--- src/rtl/unswap_pkg.sv ---
// rtl/unswap_pkg.sv - shared lane geometry, FSM states and inverse-map index helper
package unswap_pkg;

    localparam int LANE_W       = 25;
    localparam int GRID         = 5;
    localparam int CENTER_OFS   = 3;
    localparam int RECENTER_OFS = 2;

    typedef enum logic {
        IDLE = 1'b0,
        BUSY = 1'b1
    } state_t;

    // Destination bit index in the restored slice for source bit p.
    function automatic int inv_dest(input int p);
        int nx;
        int ny;
        int yp;
        int xp;
        nx = p % GRID;
        ny = p / GRID;
        yp = (nx + CENTER_OFS) % GRID;
        xp = (3 * ((ny + CENTER_OFS) % GRID) + yp) % GRID;
        return GRID * ((yp + RECENTER_OFS) % GRID) + ((xp + RECENTER_OFS) % GRID);
    endfunction

endpackage

--- src/rtl/unswap_map.sv ---
// rtl/unswap_map.sv - combinational inverse swap permutation of one 5x5 slice
module unswap_map
    import unswap_pkg::*;
(
    input  logic [LANE_W-1:0] in_slice,
    output logic [LANE_W-1:0] out_slice
);

    for (genvar p = 0; p < LANE_W; p++) begin : g_bit
        localparam int DEST = inv_dest(p);
        assign out_slice[DEST] = in_slice[p];
    end

endmodule

--- src/rtl/unswap.sv ---
// rtl/unswap.sv - framed slice un-swapper with per-frame mode latch and one-deep output register
module unswap
    import unswap_pkg::*;
#(
    parameter int SLICES = 64
) (
    input  logic              clk,
    input  logic              rst_n,
    input  logic              in_valid,
    output logic              in_ready,
    input  logic [LANE_W-1:0] in_slice,
    input  logic              inv_en,
    output logic              out_valid,
    input  logic              out_ready,
    output logic [LANE_W-1:0] out_slice,
    output logic              out_last,
    output logic              frame_done
);

    localparam int               CNT_W    = $clog2(SLICES);
    localparam logic [CNT_W-1:0] LAST_CNT = CNT_W'(SLICES - 1);
    localparam logic [CNT_W-1:0] ONE_CNT  = CNT_W'(1);

    state_t             state;
    logic [CNT_W-1:0]   slice_cnt;
    logic               mode_q;
    logic               accept;
    logic               mode;
    logic               is_last;
    logic [LANE_W-1:0]  mapped;
    logic [LANE_W-1:0]  next_slice;

    unswap_map u_map (
        .in_slice  (in_slice),
        .out_slice (mapped)
    );

    assign in_ready   = !out_valid || out_ready;
    assign accept     = in_valid && in_ready;
    // The first slice of a frame takes its mode straight from inv_en.
    assign mode       = (state == IDLE) ? inv_en : mode_q;
    assign is_last    = (state == BUSY) && (slice_cnt == LAST_CNT);
    assign next_slice = mode ? mapped : in_slice;

    always_ff @(posedge clk) begin
        if (!rst_n) begin
            state      <= IDLE;
            slice_cnt  <= '0;
            mode_q     <= 1'b0;
            out_valid  <= 1'b0;
            out_last   <= 1'b0;
            out_slice  <= '0;
            frame_done <= 1'b0;
        end else begin
            frame_done <= out_valid && out_ready && out_last;
            if (accept) begin
                out_valid <= 1'b1;
                out_slice <= next_slice;
                out_last  <= is_last;
                if (state == IDLE) begin
                    mode_q    <= inv_en;
                    slice_cnt <= ONE_CNT;
                    state     <= BUSY;
                end else if (is_last) begin
                    slice_cnt <= '0;
                    state     <= IDLE;
                end else begin
                    slice_cnt <= slice_cnt + ONE_CNT;
                end
            end else if (out_ready) begin
                out_valid <= 1'b0;
                out_last  <= 1'b0;
            end
        end
    end

endmodule

--- config.mk ---
export PLATFORM = asap7
export DESIGN_NAME = unswap
export DESIGN_NICKNAME = d
export VERILOG_FILES = /design/src/rtl/unswap_pkg.sv /design/src/rtl/unswap_map.sv /design/src/rtl/unswap.sv
export SDC_FILE = /design/constraint.sdc
export NUM_CORES = 1
export LEC_CHECK = 0
export BUFFER_PORTS_ARGS = -buffer_cell BUFx2_ASAP7_75t_R
export CORE_ASPECT_RATIO = 1.4
export CORE_MARGIN = 1.2
export CORE_UTILIZATION = 55
export CORNER = WC
export CTS_CLUSTER_DIAMETER = 20
export DETAILED_ROUTE_END_ITERATION = 12
export GPL_TIMING_DRIVEN = 0
export MAX_ROUTING_LAYER = M5
export PLACE_DENSITY = 0.8
export SKIP_CTS_REPAIR_TIMING = 1
export SYNTH_ARGS = -nofsm -noshare
export SYNTH_HDL_FRONTEND = slang
export SYNTH_HIERARCHICAL = 1
export SYNTH_MINIMUM_KEEP_SIZE = 0
export SYNTH_SLANG_ARGS = --single-unit
--- constraint.sdc ---
# times in ps, capacitances in fF
create_clock -name clk -period 810 [get_ports clk]
set_input_delay 162 -clock clk [delete_from_list [all_inputs] [get_ports clk]]
set_output_delay 162 -clock clk [all_outputs]
set_load 5 [all_outputs]
Yosys cells after proc, flatten, opt, wreduce, memory -nomap -nowiden
Cells that the tools add are included.

Flip-flop bits (word level): 36. Bits in latches: 0. Memory bits (writable): 0. ROM bits: 0. Input port bits: 30. Output and inout bits: 29. Logic and storage cells: 25. Memories: 0.

$add $sub $neg: 1. Multipliers: 0. Div/mod/pow operators: 0. Order comparisons: 0. Eq/ne operators: 1. Shift-type cells: 0. Muxes and demuxes: 9. Bitwise operators: 0. Reductions and logical operators: 7.

Operators by type and width (count): 25-bit two-way mux (1); 6-bit two-way mux (2); 6-bit by 1-bit adder with 6-bit output (second input constant) (1); 6-bit == test (second input constant) (1); 1-bit two-way mux (6); 1-bit logical AND (4); 2-bit nonzero test (1); 1-bit logical NOT (1); 1-bit logical OR (1).

Depth between registers and ports, before layout
Gate-level depths: netlist of run 1.

Depth in word-level cells: 4. Mapped depth: 6. Gate-level depth less buffers: 4.

Cells and area by module
The synthesis of run 1 kept the hierarchy.

By module, submodules not included: unswap (times used 1, cells an instance 229, area each 27.410 um2, sequential area each 10.498 um2); unswap_map (times used 1, cells an instance 25, area each 1.822 um2, sequential area each 0.000 um2).

Worst setup path after synthesis of run 1
Ideal clock, no wire load.

Kind: input -> register. Start: in out_ready. End: reg state. Setup time: 7.9 ps. Data arrival time: 393.4 ps. Required time: 802.1 ps. Slack: 408.6 ps. Stages: 6. Path buffers: 2. Path through: OR2x6 -> BUFx12f -> NAND2x2 -> OR5x1 -> OA211x2 -> BUFx6f.

Longest elaborated chain between the ends: 2.

Ends and longest elaborated chain: start: declaration (line unswap.sv:14) `input logic out_ready,`; 1-bit logical OR (line unswap.sv:38) `assign in_ready = !out_valid || out_ready;`; named net in_ready (line unswap.sv:10) `output logic in_ready,`; 1-bit logical AND (line unswap.sv:39) `assign accept = in_valid && in_ready;`; end signal: assignment (line unswap.sv:47) `state <= IDLE;`; end signal: assignment (line unswap.sv:63) `state <= BUSY;`; end signal: assignment (line unswap.sv:66) `state <= IDLE;`; end: declaration (line unswap.sv:24) `state_t state;`.

The timed path passes the listed nets, and every way through them passes these cells. A chain may end at the register's enable or synchronous reset.

Worst setup path in the final report of run 1
Start: in out_ready. End: out in_ready.

Longest elaborated chain between the ends: 1.

Ends and longest elaborated chain (line): 1-bit logical OR (unswap.sv:38); end: declaration (unswap.sv:10).

Every way passes these cells.

==> tab_implementation.tex, run 1 <==
\begin{tabular}{lr}
\hline
Metric & Value \\
\hline
\multicolumn{2}{l}{\textbf{Status}} \\
\quad Outcome & finished clean \\
\multicolumn{2}{l}{\textbf{Route}} \\
\quad Drt pass-1 iters & 2 \\
\quad Detail Route Antenna Nets & 0 \\
\quad Number of DRC markers after the initial detailed-route iteration & 41 \\
\quad Average detailed-routed wire length per instance & 1.525 um \\
\quad Routed WL & 581 um \\
\quad Avg Vias per Cell & 5.858 \\
\quad Via count & 2232 \\
\quad Number of remaining DRC errors & 0 \\
\multicolumn{2}{l}{\textbf{CTS}} \\
\quad CTS Root Buffer Type & BUFx2\_ASAP7\_75t\_R \\
\quad CTS Sinks & 36 \\
\quad Insertion delay to the later sink of the worst-skew pair & 75 ps \\
\quad TritonCTS clock tree & done \\
\quad Total CTS buffers & 5 \\
\quad Clock transition time at the flip-flop clock pins of the worst setup and hold paths & 48 ps \\
\quad Largest buffer count on any clock path & 2 \\
\quad CTS H-tree lvls & 2 \\
\multicolumn{2}{l}{\textbf{Power}} \\
\quad Relative contribution of combinational cells to total power & 32.2\% \\
\quad Final Power & 99.11 uW \\
\quad Static power due to leakage & 433.2 nW \\
\quad Max rail drop VDD & 0.7467 mV \\
\quad Total power density per cell area & 2763 nW/um2 \\
\quad Fraction of power consumed by sequential logic & 46.3\% \\
\quad Power share of the clock group & 21.5\% \\
\quad Internal Dissipation & 68.80 uW \\
\quad Switch share & 30.15\% \\
\quad P\_sw & 29.88 uW \\
\multicolumn{2}{l}{\textbf{Finish}} \\
\quad Register cell area after layout & 10.50 um2 \\
\quad Proportion of layout cells with a drive suffix above 1 & 53.61\% \\
\quad Area Overhead vs Synth & 22.69\% \\
\quad Number of antenna repair diodes & 0 \\
\quad Number of nets at the end of the flow & 349 \\
\quad Number of fill cells in the layout & 329 \\
\quad Area occupied by multi-input gates & 13.65 um2 \\
\multicolumn{2}{l}{\textbf{Synthesis}} \\
\quad Parity-gate share of the synthesized area counting xor and xnor cells & 0.5486\% \\
\quad Netlist Area Pre-Place & 29.23 um2 \\
\quad Synth warn & 33 \\
\quad Share of synthesized cell area in and, or, nand and nor gates & 16.36\% \\
\quad Synth Flop Type & DFFHQNx1\_ASAP7\_75t\_R \\
\quad Post-Syn Instances & 254 \\
\quad Leading area contributor after synthesis & DFFHQNx1\_ASAP7\_75t\_R \\
\quad Dominant cell by count in the synthesized netlist & OA21x2\_ASAP7\_75t\_R \\
\quad Largest family of logic cells by synthesized area & compound AO/OA/AOI/OAI gates \\
\quad Synth unique cells & 24 \\
\quad Synth async-reset ratio & 0\% \\
\quad Mean post-synth cell area & 0.1151 um2 \\
\quad Seq/Total Area, Yosys & 35.91\% \\
\quad Register bit total from synthesis & 36 \\
\quad Top post-synthesis cells by area & DFFHQNx1\_ASAP7\_75t\_R (36\%), OA21x2\_ASAP7\_75t\_R (19\%), BUFx2\_ASAP7\_75t\_R (9.7\%), AND3x1\_ASAP7\_75t\_R (8.7\%), AO21x1\_ASAP7\_75t\_R (8.1\%) \\
\quad Adder-Cell Fraction of Synth Area & 0\% \\
\quad Top cell type's share of synthesized area & 35.91\% \\
\quad Synth top cells by count & OA21x2\_ASAP7\_75t\_R (53), BUFx2\_ASAP7\_75t\_R (39), DFFHQNx1\_ASAP7\_75t\_R (36) \\
\quad Net count after synthesis & 284 \\
\quad Compound-gate portion of the synthesized area & 29.78\% \\
\multicolumn{2}{l}{\textbf{Global route}} \\
\quad Wire length of the first global-routing pass & 938 um \\
\quad Total Routing Usage GR & 9.922\% \\
\quad Largest net degree at the start of global routing & 11 \\
\quad Number of global-route vias before repair & 2169 \\
\quad Congestion Overflow GR & 0 \\
\multicolumn{2}{l}{\textbf{Timing}} \\
\quad Number of setup violations in the final report & 0 \\
\quad RSZ-0062 raised after global routing & no \\
\quad Headroom to the max-slew limit & 65.34\% \\
\quad Number of hold violations in the final report & 0 \\
\quad Worst-Margin Slew & 110.9 ps \\
\quad Shortest period the worst path allows & 466.7 ps \\
\quad Fin Setup TNS & 0 ps \\
\quad Final clock skew & 6.576 ps \\
\quad Max Clk Rate & 2143 MHz \\
\quad Max-slew violation count & 0 \\
\quad Part of the cycle the worst path needs & 57.62\% \\
\multicolumn{2}{l}{\textbf{Placed design}} \\
\quad Placer's final routability congestion estimate & 0.5560 \\
\quad Port Buffer Count & 58 \\
\quad Detailed placer's ending HPWL & 458.2 um \\
\multicolumn{2}{l}{\textbf{Floorplan}} \\
\quad Die ar. & 94.39 um2 \\
\quad Initial Util & 57.24\% \\
\quad Die Span Y & 11.03 um \\
\quad Count of boundary I/O pins & 59 \\
\quad Core Box Area & 51.07 um2 \\
\quad Number of cell rows & 31 \\
\quad Horizontal die dimension & 8.561 um \\
\multicolumn{2}{l}{\textbf{Setup path}} \\
\quad Worst Setup SP & out\_ready \\
\quad Arrival @ worst endpoint & 305 ps \\
\quad Data required time of the worst path & 648 ps \\
\quad FF-to-FF Start & state\$\_SDFFE\_PN0P\_ \\
\quad Crit path launch type & primary input \\
\quad Critical Path End Type & output port \\
\quad Worst setup path class & primary input to output port \\
\quad Biggest fanout along the worst timing path & 5 \\
\multicolumn{2}{l}{\textbf{Min path}} \\
\quad Hold path start & out\_last\$\_SDFFE\_PN0P\_ \\
\quad Worst hold path type & flop to flop \\
\multicolumn{2}{l}{\textbf{Job}} \\
\quad Max Cap Violations & 0 \\
\hline
\end{tabular}
==> layout make-up <==
| class | count | share of cell area, % |
|---|---|---|
| multi-input cells | 139 | 38.05 |
| well taps | 62 | 5.041 |
| clock buffers | 7 | 1.667 |
| repair buffers | 58 | 11.79 |
| plain buffers | 45 | 10.04 |
| inverters | 34 | 4.146 |
| flip-flops and latches | 36 | 29.27 |
==> power by group through the flow <==
stage               combinational (mW)  clock, mW  sequential (mW)
floorplan                       0.0247          0           0.0475
global placement                0.0319          0           0.0476
detailed placement              0.0320          0           0.0476
CTS                             0.0321     0.0216           0.0459
global route                    0.0334     0.0227           0.0461
finish                          0.0319     0.0213           0.0459
==> logic make-up after synthesis <==
family | Yosys count
XOR/XNOR | 1
AO/OA/AOI/OAI | 88
buffers and inverters | 79
flip-flops | 36
AND/OR/NAND/NOR | 50
==> stage by stage <==
| step | setup WS, ps | cells | instance area (um2) | utilization, % | hold WS [ps] |
|---|---|---|---|---|---|
| final | 343.3 | 381 | 35.87 | 70.23 | 94.23 |
| after global routing | 339.7 | 381 | 35.87 | 70.23 | 97.23 |
| after CTS | 343.0 | 381 | 35.87 | 70.23 | 94.75 |
| after detailed placement | 343.2 | 374 | 35.27 | 69.06 | 93.99 |
| after global placement | 343.1 | 374 | 35.27 | 69.06 | 94.09 |
| after floorplan | 408.6 | 254 | 29.23 | - | 94.18 |
==> worst paths after layout <==
kind	to	slack [ps]	depth (start not counted)
worst min-delay path	frame_done$_SDFF_PN0_	94	2
worst max register to register	out_slice[10]$_SDFFE_PN0P_	419	5
worst max-delay path	in_ready	343	4
worst min register to register	frame_done$_SDFF_PN0_	94	2
==> critical path, cell delays in order <==
cell,delay [ps]
BUFx2_ASAP7_75t_R,30
OR2x6_ASAP7_75t_R,43
BUFx12f_ASAP7_75t_R,28
BUFx2_ASAP7_75t_R,41
==> placed cells by master (no fill, tap or decap), drive strengths merged <==
cell type	synthesis	routed
NOR2	4	4
AO21	27	27
AND5	1	1
XNOR2	1	1
AOI21	3	3
AND4	2	2
OA21	53	53
OR5	2	2
INV	34	34
NAND2	6	6
OAI21	2	2
AND3	29	29
OR3	2	2
OA211	3	3
OR2	2	2
DFFHQN	36	36
NAND3	1	1
OR4	1	1
BUF	45	110
==> routing by layer <==
| layer | track usage, % | vias to the layer above | routed length, um |
|---|---|---|---|
| M3 | 15.80 | 106 | 283 |
| M5 | 3.462 | 0 | 30 |
| M2 | 15.88 | 1143 | 231 |
| M6 | - | 0 | 0 |
| M4 | 1.855 | 34 | 35 |
| M1 | - | 949 | - |
| M7 | - | - | 0 |
==> state kept, by name (all words and copies together) (netlist names) <==
register and flops:
slice_cnt 6, state 1, mode_q 1, frame_done 1, out_valid 1, out_last 1
out_slice 25
Power figures use the tool's default switching activity.
==> run 2, diff against run 1 <==
ABC_AREA = 1   (was default)
CORE_UTILIZATION = 49   (was 55)
PLACE_DENSITY = 0.75   (was 0.8)
clock period = 400 ps   (was 810 ps; I/O delays follow)
==> tab_implementation.tex, run 2 <==
\begin{tabular}{lr}
\hline
Metric & Value \\
\hline
\multicolumn{2}{l}{\textbf{CTS}} \\
\quad Total CTS buffers & 5 (unchanged) \\
\quad CTS Root Buffer Type & BUFx2\_ASAP7\_75t\_R \\
\quad Clock transition time at the flip-flop clock pins of the worst setup and hold paths & 49 ps (about the same) \\
\quad Insertion delay to the later sink of the worst-skew pair & 77 ps (+2 ps) \\
\quad TritonCTS clock tree & done \\
\quad CTS Sinks & 36 (unchanged) \\
\quad Largest buffer count on any clock path & 2 (unchanged) \\
\quad CTS H-tree lvls & 2 (unchanged) \\
\multicolumn{2}{l}{\textbf{Finish}} \\
\quad Number of flip-flops under the largest register name & 25 (unchanged) \\
\quad Number of fill cells in the layout & 356 (+8.2\%) \\
\quad Proportion of layout cells with a drive suffix above 1 & 41.00\% (-13 points) \\
\quad Regs by FF count & out\_slice: 25 flops, slice\_cnt: 6 flops \\
\quad Area Overhead vs Synth & 22.06\% \\
\quad Cell Count, Final, Fillers Out & 407 (+6.8\%) \\
\quad Most frequent standard cell in the layout excluding fill and tap cells & BUFx2\_ASAP7\_75t\_R \\
\quad Number of antenna repair diodes & 0 (unchanged) \\
\quad Highest-count cells in the layout ignoring fill and taps & BUFx2\_ASAP7\_75t\_R (94), INVx1\_ASAP7\_75t\_R (59), AOI21x1\_ASAP7\_75t\_R (55) \\
\quad Number of nets at the end of the flow & 369 (+5.7\%) \\
\quad Register name with the most flops & out\_slice \\
\multicolumn{2}{l}{\textbf{Power}} \\
\quad Total power density per cell area & 5458 nW/um2 (+98\%) \\
\quad Max rail drop VDD & 1.325 mV (+77\%) \\
\quad Static power due to leakage & 408.8 nW (-5.6\%) \\
\multicolumn{2}{l}{\textbf{Setup path}} \\
\quad Most frequent cell on the critical path & AOI21x1\_ASAP7\_75t\_R \\
\quad Slowest library cell on the worst path & DFFHQNx1\_ASAP7\_75t\_R \\
\quad Reg2Reg Setup Slack & 31 ps (-387 ps) \\
\quad Arrival @ worst endpoint & 425 ps (+120 ps) \\
\quad Data required time of the worst path & 456 ps (-192 ps) \\
\quad Delay of the slowest cell on the worst path & 99 ps (+57 ps) \\
\quad Critical Path End Type & flop \\
\quad Worst setup path class & flop to flop \\
\quad Crit path launch type & flop \\
\quad Ordered list of cells on the worst path & INVx2, AOI21x1, INVx3, BUFx3, AOI21x1, AOI21x1 \\
\quad CP Buf/Inv Count & 3 (unchanged) \\
\quad Worst path top cell family by delay & buffers and inverters \\
\quad Biggest fanout along the worst timing path & 10 (+5) \\
\multicolumn{2}{l}{\textbf{Route}} \\
\quad DR WL M4 & 52 um (+49\%) \\
\quad Average detailed-routed wire length per instance & 1.432 um (-6.1\%) \\
\quad Via count & 2181 (-2.3\%) \\
\quad Routed WL & 583 um (+0.34\%) \\
\quad Number of remaining DRC errors & 0 (unchanged) \\
\quad Drt pass-1 iters & 2 (unchanged) \\
\quad Number of DRC markers after the initial detailed-route iteration & 33 (-20\%) \\
\quad Detail Route Antenna Nets & 0 (unchanged) \\
\quad M3 routed wirelength & 287 um (+1.4\%) \\
\quad M2 WL & 214 um (-7.4\%) \\
\quad Avg Vias per Cell & 5.359 (-8.5\%) \\
\multicolumn{2}{l}{\textbf{Synthesis}} \\
\quad Seq/Total Area, Yosys & 34.01\% (-1.9 points) \\
\quad Synth Flop Type & DFFHQNx1\_ASAP7\_75t\_R \\
\quad Top cell type's share of synthesized area & 34.01\% (-1.9 points) \\
\quad Synth unique cells & 20 (-17\%) \\
\quad Synth top cells by count & INVx1\_ASAP7\_75t\_R (59), AOI21x1\_ASAP7\_75t\_R (55), DFFHQNx1\_ASAP7\_75t\_R (36) \\
\quad Top post-synthesis cells by area & DFFHQNx1\_ASAP7\_75t\_R (34\%), AOI21x1\_ASAP7\_75t\_R (21\%), OA21x2\_ASAP7\_75t\_R (10\%), NAND2x1\_ASAP7\_75t\_R (8.5\%), INVx1\_ASAP7\_75t\_R (8.4\%) \\
\quad Synth async-reset ratio & 0\% (unchanged) \\
\quad Synth warn & 33 (unchanged) \\
\quad Netlist Area Pre-Place & 30.87 um2 (+5.6\%) \\
\quad Mean post-synth cell area & 0.1126 um2 (-2.1\%) \\
\quad Register bit total from synthesis & 36 (unchanged) \\
\quad Dominant cell by count in the synthesized netlist & INVx1\_ASAP7\_75t\_R \\
\quad Net count after synthesis & 304 (+7.0\%) \\
\quad Post-Syn Instances & 274 (+7.9\%) \\
\quad Leading area contributor after synthesis & DFFHQNx1\_ASAP7\_75t\_R \\
\multicolumn{2}{l}{\textbf{Min path}} \\
\quad Worst hold path type & primary input to flop \\
\multicolumn{2}{l}{\textbf{Floorplan}} \\
\quad Core Box Area & 60.97 um2 (+19\%) \\
\quad Number of cell rows & 34 (+9.7\%) \\
\quad Initial Util & 50.62\% (-6.6 points) \\
\quad Die ar. & 107.4 um2 (+14\%) \\
\quad Die Span Y & 11.79 um (+6.9\%) \\
\quad Horizontal die dimension & 9.107 um (+6.4\%) \\
\quad Count of boundary I/O pins & 59 (unchanged) \\
\multicolumn{2}{l}{\textbf{Status}} \\
\quad Outcome & finished clean \\
\multicolumn{2}{l}{\textbf{Global route}} \\
\quad Wire length of the first global-routing pass & 997 um (+6.3\%) \\
\quad Largest net degree at the start of global routing & 11 (unchanged) \\
\quad Number of global-route vias before repair & 2293 (+5.7\%) \\
\quad Total Routing Usage GR & 9.551\% (-0.37 points) \\
\quad Congestion Overflow GR & 0 (unchanged) \\
\multicolumn{2}{l}{\textbf{Timing}} \\
\quad Number of setup violations in the final report & 0 (unchanged) \\
\quad Headroom to the max-slew limit & 50.70\% (-15 points) \\
\quad Worst-Margin Slew & 157.8 ps (+46.84 ps) \\
\quad Max Clk Rate & 2713 MHz \\
\quad Part of the cycle the worst path needs & 92.14\% \\
\quad Shortest period the worst path allows & 368.6 ps \\
\quad Final clock skew & 6.032 ps (-0.5435 ps) \\
\quad Number of hold violations in the final report & 0 (unchanged) \\
\quad Max-slew violation count & 0 (unchanged) \\
\quad RSZ-0062 raised after global routing & no \\
\quad Fin Setup TNS & 0 ps (unchanged) \\
\multicolumn{2}{l}{\textbf{Placed design}} \\
\quad Detailed placer's ending HPWL & 455.5 um (-0.59\%) \\
\quad Placer's final routability congestion estimate & 0.5637 (+1.4\%) \\
\quad Number of instances in the placed design & 400 (+7.0\%) \\
\quad Port Buffer Count & 58 (unchanged) \\
\multicolumn{2}{l}{\textbf{Job}} \\
\quad Max Cap Violations & 0 (unchanged) \\
\hline
\end{tabular}
==> run 2: path summary, 6_finish.rpt <==
path                                           startpoint                          to  cells after the start
worst min-delay path                            out_ready       frame_done$_SDFF_PN0_                      2
worst max register to register     out_valid$_SDFFE_PN0P_  out_slice[12]$_SDFFE_PN0P_                      6
worst min register to register  slice_cnt[3]$_SDFFE_PN0P_   slice_cnt[3]$_SDFFE_PN0P_                      1
worst max-delay path               out_valid$_SDFFE_PN0P_  out_slice[12]$_SDFFE_PN0P_                      6
==> run 2: area by class of cell <==
class                           instances  area (um2)  area share, %
Timing Repair Buffer                   58       4.228          11.22
Tap cell                               68       1.983          5.263
Sequential cell                        36       10.50          27.86
Inverter                               62       2.799          7.430
Clock buffer                            7      0.5978          1.587
Buffer                                 39       3.251          8.630
Multi-Input combinational cell        137       14.32          38.00
==> run 2: kinds of logic after synthesis <==
family / share of synthesized area [%]
buffers and inverters: 19.60
AOI/OAI and AO/OA: 33.11
and+or+nand+nor: 13.27
DFF: 34.01
==> run 2: stage by stage <==
| step | total power, mW | instance area, um2 | hold WS [ps] | setup WS [ps] | utilization (%) |
|---|---|---|---|---|---|
| finish | 0.2056 | 37.67 | 27.53 | 31.42 | 61.79 |
| global route | 0.2131 | 37.67 | 23.31 | 11.39 | 61.79 |
| CTS | 0.2075 | 37.67 | 26.78 | 24.65 | 61.79 |
| detailed placement | 0.1655 | 37.08 | 95.13 | 18.45 | 60.81 |
| global placement | 0.1652 | 37.08 | 94.39 | 19.80 | 60.81 |
| floorplan | 0.1496 | 30.87 | 85.38 | 43.45 | - |
==> run 2: per-layer routing <==
layer / up-vias / part of all wire, % / track usage (%)
M6: 0 / 0 / -
M7: - / 0 / -
M3: 92 / 49 / 15.78
M1: 948 / - / -
M2: 1106 / 37 / 14.39
M4: 35 / 8.9 / 2.839
M5: 0 / 4.6 / 2.473
==> run 2: worst reg2reg max path, stage delays in order, from the launching register on <==
cell and delay [ps]:
DFFHQNx1_ASAP7_75t_R 99, INVx2_ASAP7_75t_R 25, AOI21x1_ASAP7_75t_R 53, INVx3_ASAP7_75t_R 55, BUFx3_ASAP7_75t_R 68, AOI21x1_ASAP7_75t_R 28, AOI21x1_ASAP7_75t_R 20
==> run 2: power breakdown <==
part           total [mW]  switching [mW]  internal, mW  leakage (nW)
Sequential         0.0926         0.00179        0.0907          99.9
Combinational      0.0689          0.0414        0.0272           300
Clock              0.0441          0.0270        0.0171          8.49
Total               0.206          0.0702         0.135           409
==> run 3, diff against run 2 <==
CELL_PAD_IN_SITES_DETAIL_PLACEMENT = 1   (was default)
CELL_PAD_IN_SITES_GLOBAL_PLACEMENT = 1   (was default)
CORE_UTILIZATION = 37   (was 49)
==> tab_implementation.tex, run 3 (synthesis gave the netlist of run 2 again) <==
\begin{tabular}{lr}
\hline
Metric & Value \\
\hline
\multicolumn{2}{l}{\textbf{Status}} \\
\quad Outcome & finished clean \\
\multicolumn{2}{l}{\textbf{Min path}} \\
\quad Worst hold path type & primary input to flop \\
\quad Number of instances on the worst hold path & 2 (unchanged) \\
\multicolumn{2}{l}{\textbf{Placed design}} \\
\quad Port Buffer Count & 58 (unchanged) \\
\quad Placer's final routability congestion estimate & 0.5694 (+1.0\%) \\
\quad Detailed placer's ending HPWL & 506.7 um (+11\%) \\
\quad Post-placement cell area & 37.37 um2 (+0.79\%) \\
\quad Number of instances in the placed design & 410 (+2.5\%) \\
\multicolumn{2}{l}{\textbf{Setup path}} \\
\quad Arrival @ worst endpoint & 425 ps (about the same) \\
\quad Delay of the slowest cell on the worst path & 99 ps (about the same) \\
\quad Data required time of the worst path & 457 ps (about the same) \\
\quad Ordered list of cells on the worst path & INVx2, AOI21x1, BUFx2, OA21x2, INVx1, AOI21x1 \\
\quad Biggest fanout along the worst timing path & 10 (unchanged) \\
\quad Slowest library cell on the worst path & DFFHQNx1\_ASAP7\_75t\_R \\
\quad Reg2Reg Setup Slack & 33 ps (about the same) \\
\quad Most frequent cell on the critical path & AOI21x1\_ASAP7\_75t\_R \\
\quad Crit path launch type & flop \\
\quad Worst setup path class & flop to flop \\
\quad Number of cells on the worst reg-to-reg path & 6 (unchanged) \\
\quad Critical Path End Type & flop \\
\multicolumn{2}{l}{\textbf{Finish}} \\
\quad Number of antenna repair diodes & 0 (unchanged) \\
\quad Regs by FF count & out\_slice: 25 flops, slice\_cnt: 6 flops \\
\quad Most frequent standard cell in the layout excluding fill and tap cells & BUFx2\_ASAP7\_75t\_R \\
\quad Register name with the most flops & out\_slice \\
\quad Post-route standard cell area excluding fillers & 38.00 um2 (+0.85\%) \\
\quad Proportion of layout cells with a drive suffix above 1 & 41.18\% (+0.17 points) \\
\quad Highest-count cells in the layout ignoring fill and taps & BUFx2\_ASAP7\_75t\_R (96), INVx1\_ASAP7\_75t\_R (59), AOI21x1\_ASAP7\_75t\_R (55) \\
\quad Number of nets at the end of the flow & 369 (unchanged) \\
\quad Number of flip-flops under the largest register name & 25 (unchanged) \\
\quad Cell Count, Final, Fillers Out & 418 (+2.7\%) \\
\quad Area Overhead vs Synth & 23.10\% \\
\multicolumn{2}{l}{\textbf{Power}} \\
\quad Relative contribution of combinational cells to total power & 33.4\% (about the same) \\
\quad Switch share & 34.58\% (+0.45 points) \\
\quad Power share of the clock group & 21.9\% (+0.5 points) \\
\quad Total power density per cell area & 5457 nW/um2 (about the same) \\
\quad Static power due to leakage & 408.8 nW (unchanged) \\
\quad Fraction of power consumed by sequential logic & 44.7\% (-0.3 points) \\
\quad Max rail drop VDD & 1.499 mV (+13\%) \\
\quad Internal Dissipation & 135.2 uW (+0.14\%) \\
\quad P\_sw & 71.70 uW (+2.2\%) \\
\multicolumn{2}{l}{\textbf{Job}} \\
\quad Max Cap Violations & 0 (unchanged) \\
\multicolumn{2}{l}{\textbf{CTS}} \\
\quad Largest buffer count on any clock path & 2 (unchanged) \\
\quad CTS Sinks & 36 (unchanged) \\
\quad Total CTS buffers & 5 (unchanged) \\
\quad Insertion delay to the later sink of the worst-skew pair & 78 ps (about the same) \\
\quad Clock transition time at the flip-flop clock pins of the worst setup and hold paths & 51 ps (+2 ps) \\
\quad TritonCTS clock tree & done \\
\quad CTS Root Buffer Type & BUFx2\_ASAP7\_75t\_R \\
\quad CTS H-tree lvls & 2 (unchanged) \\
\multicolumn{2}{l}{\textbf{Route}} \\
\quad Number of DRC markers after the initial detailed-route iteration & 15 (-55\%) \\
\quad M2 WL & 244 um (+14\%) \\
\quad Drt pass-1 iters & 2 (unchanged) \\
\quad M3 routed wirelength & 323 um (+13\%) \\
\quad Detail Route Antenna Nets & 0 (unchanged) \\
\quad Avg Vias per Cell & 5.275 (-1.6\%) \\
\quad Number of remaining DRC errors & 0 (unchanged) \\
\quad DR WL M4 & 49 um (-5.8\%) \\
\quad Via count & 2205 (+1.1\%) \\
\quad Average detailed-routed wire length per instance & 1.536 um (+7.2\%) \\
\quad Routed WL & 642 um (+10\%) \\
\multicolumn{2}{l}{\textbf{Global route}} \\
\quad M2 routing resource usage after global routing & 11.94\% (-2.5 points) \\
\quad Total Routing Usage GR & 8.052\% (-1.5 points) \\
\quad Wire length of the first global-routing pass & 1036 um (+3.9\%) \\
\quad Grt M3 use & 13.17\% (-2.6 points) \\
\quad Largest net degree at the start of global routing & 11 (unchanged) \\
\quad GR peak layer & M3 \\
\quad Congestion Overflow GR & 0 (unchanged) \\
\quad Number of global-route vias before repair & 2324 (+1.4\%) \\
\quad GR Layer Usage M4 & 2.721\% (-0.12 points) \\
\multicolumn{2}{l}{\textbf{Timing}} \\
\quad Shortest period the worst path allows & 367.5 ps (-1.090 ps) \\
\quad Part of the cycle the worst path needs & 91.87\% (-0.27 points) \\
\quad Number of hold violations in the final report & 0 (unchanged) \\
\quad RSZ-0062 raised after global routing & no \\
\quad Number of setup violations in the final report & 0 (unchanged) \\
\quad Fin Setup TNS & 0 ps (unchanged) \\
\quad Final clock skew & 5.836 ps (-0.1968 ps) \\
\quad Max Clk Rate & 2721 MHz (+0.30\%) \\
\quad Headroom to the max-slew limit & 50.46\% (-0.24 points) \\
\quad Worst-Margin Slew & 158.5 ps (+0.7834 ps) \\
\quad Max-slew violation count & 0 (unchanged) \\
\multicolumn{2}{l}{\textbf{Floorplan}} \\
\quad Number of cell rows & 39 (+15\%) \\
\quad Initial Util & 38.23\% (-12 points) \\
\quad Horizontal die dimension & 10.12 um (+11\%) \\
\quad Core Box Area & 80.74 um2 (+32\%) \\
\quad Count of boundary I/O pins & 59 (unchanged) \\
\quad Die ar. & 133.6 um2 (+24\%) \\
\quad Die Span Y & 13.21 um (+12\%) \\
\hline
\end{tabular}
run 3: power by group through the flow:
| stage | registers [mW] | logic (mW) | clock network, mW |
|---|---|---|---|
| 4_1_cts | 0.0927 | 0.0702 | 0.0464 |
| 6_report | 0.0926 | 0.0692 | 0.0455 |
| 3_3_place_gp | 0.0961 | 0.0697 | 0 |
| 3_5_place_dp | 0.0962 | 0.0699 | 0 |
| 5_1_grt | 0.0930 | 0.0729 | 0.0494 |
| 2_1_floorplan | 0.0959 | 0.0537 | 0 |
run 3: area by class of cell:
type | count | area, um2
timing repair buffer | 58 | 4.228
fill | 605 | 42.75
inverter | 62 | 2.799
multi-input combinational | 137 | 14.32
clock buffer | 8 | 0.6269
sequential | 36 | 10.50
tap | 78 | 2.274
buffer | 39 | 3.251
run 3: critical path, delay by kind of cell, from the launching register on:
family	cells	cell delay (ps)
DFF	1	99
buffers and inverters	3	114
AOI/OAI and AO/OA	3	130
run 3: metal layers:
metal | part of all wire, % | up-vias
M7 | 0 | -
M6 | 0 | 0
M5 | 3.9 | 0
M4 | 7.6 | 36
M3 | 50 | 90
M2 | 38 | 1130
M1 | - | 949
run 3: worst paths after layout:
check,startpoint,to
worst max-delay path,out_valid$_SDFFE_PN0P_,out_slice[5]$_SDFFE_PN0P_
worst min register to register,out_last$_SDFFE_PN0P_,frame_done$_SDFF_PN0_
worst min-delay path,out_ready,frame_done$_SDFF_PN0_
worst max register to register,out_valid$_SDFFE_PN0P_,out_slice[5]$_SDFFE_PN0P_
run 3: per-stage QoR:
stage	setup slack, ps	hold WS, ps	power, mW	util, %
after floorplan	43.45	85.38	0.1496	-
after global placement	17.59	94.94	0.1658	46.28
after detailed placement	17.65	94.00	0.1661	46.28
after CTS	28.27	22.45	0.2093	47.06
after global routing	10.83	15.64	0.2153	47.06
final	32.51	25.35	0.2073	47.06
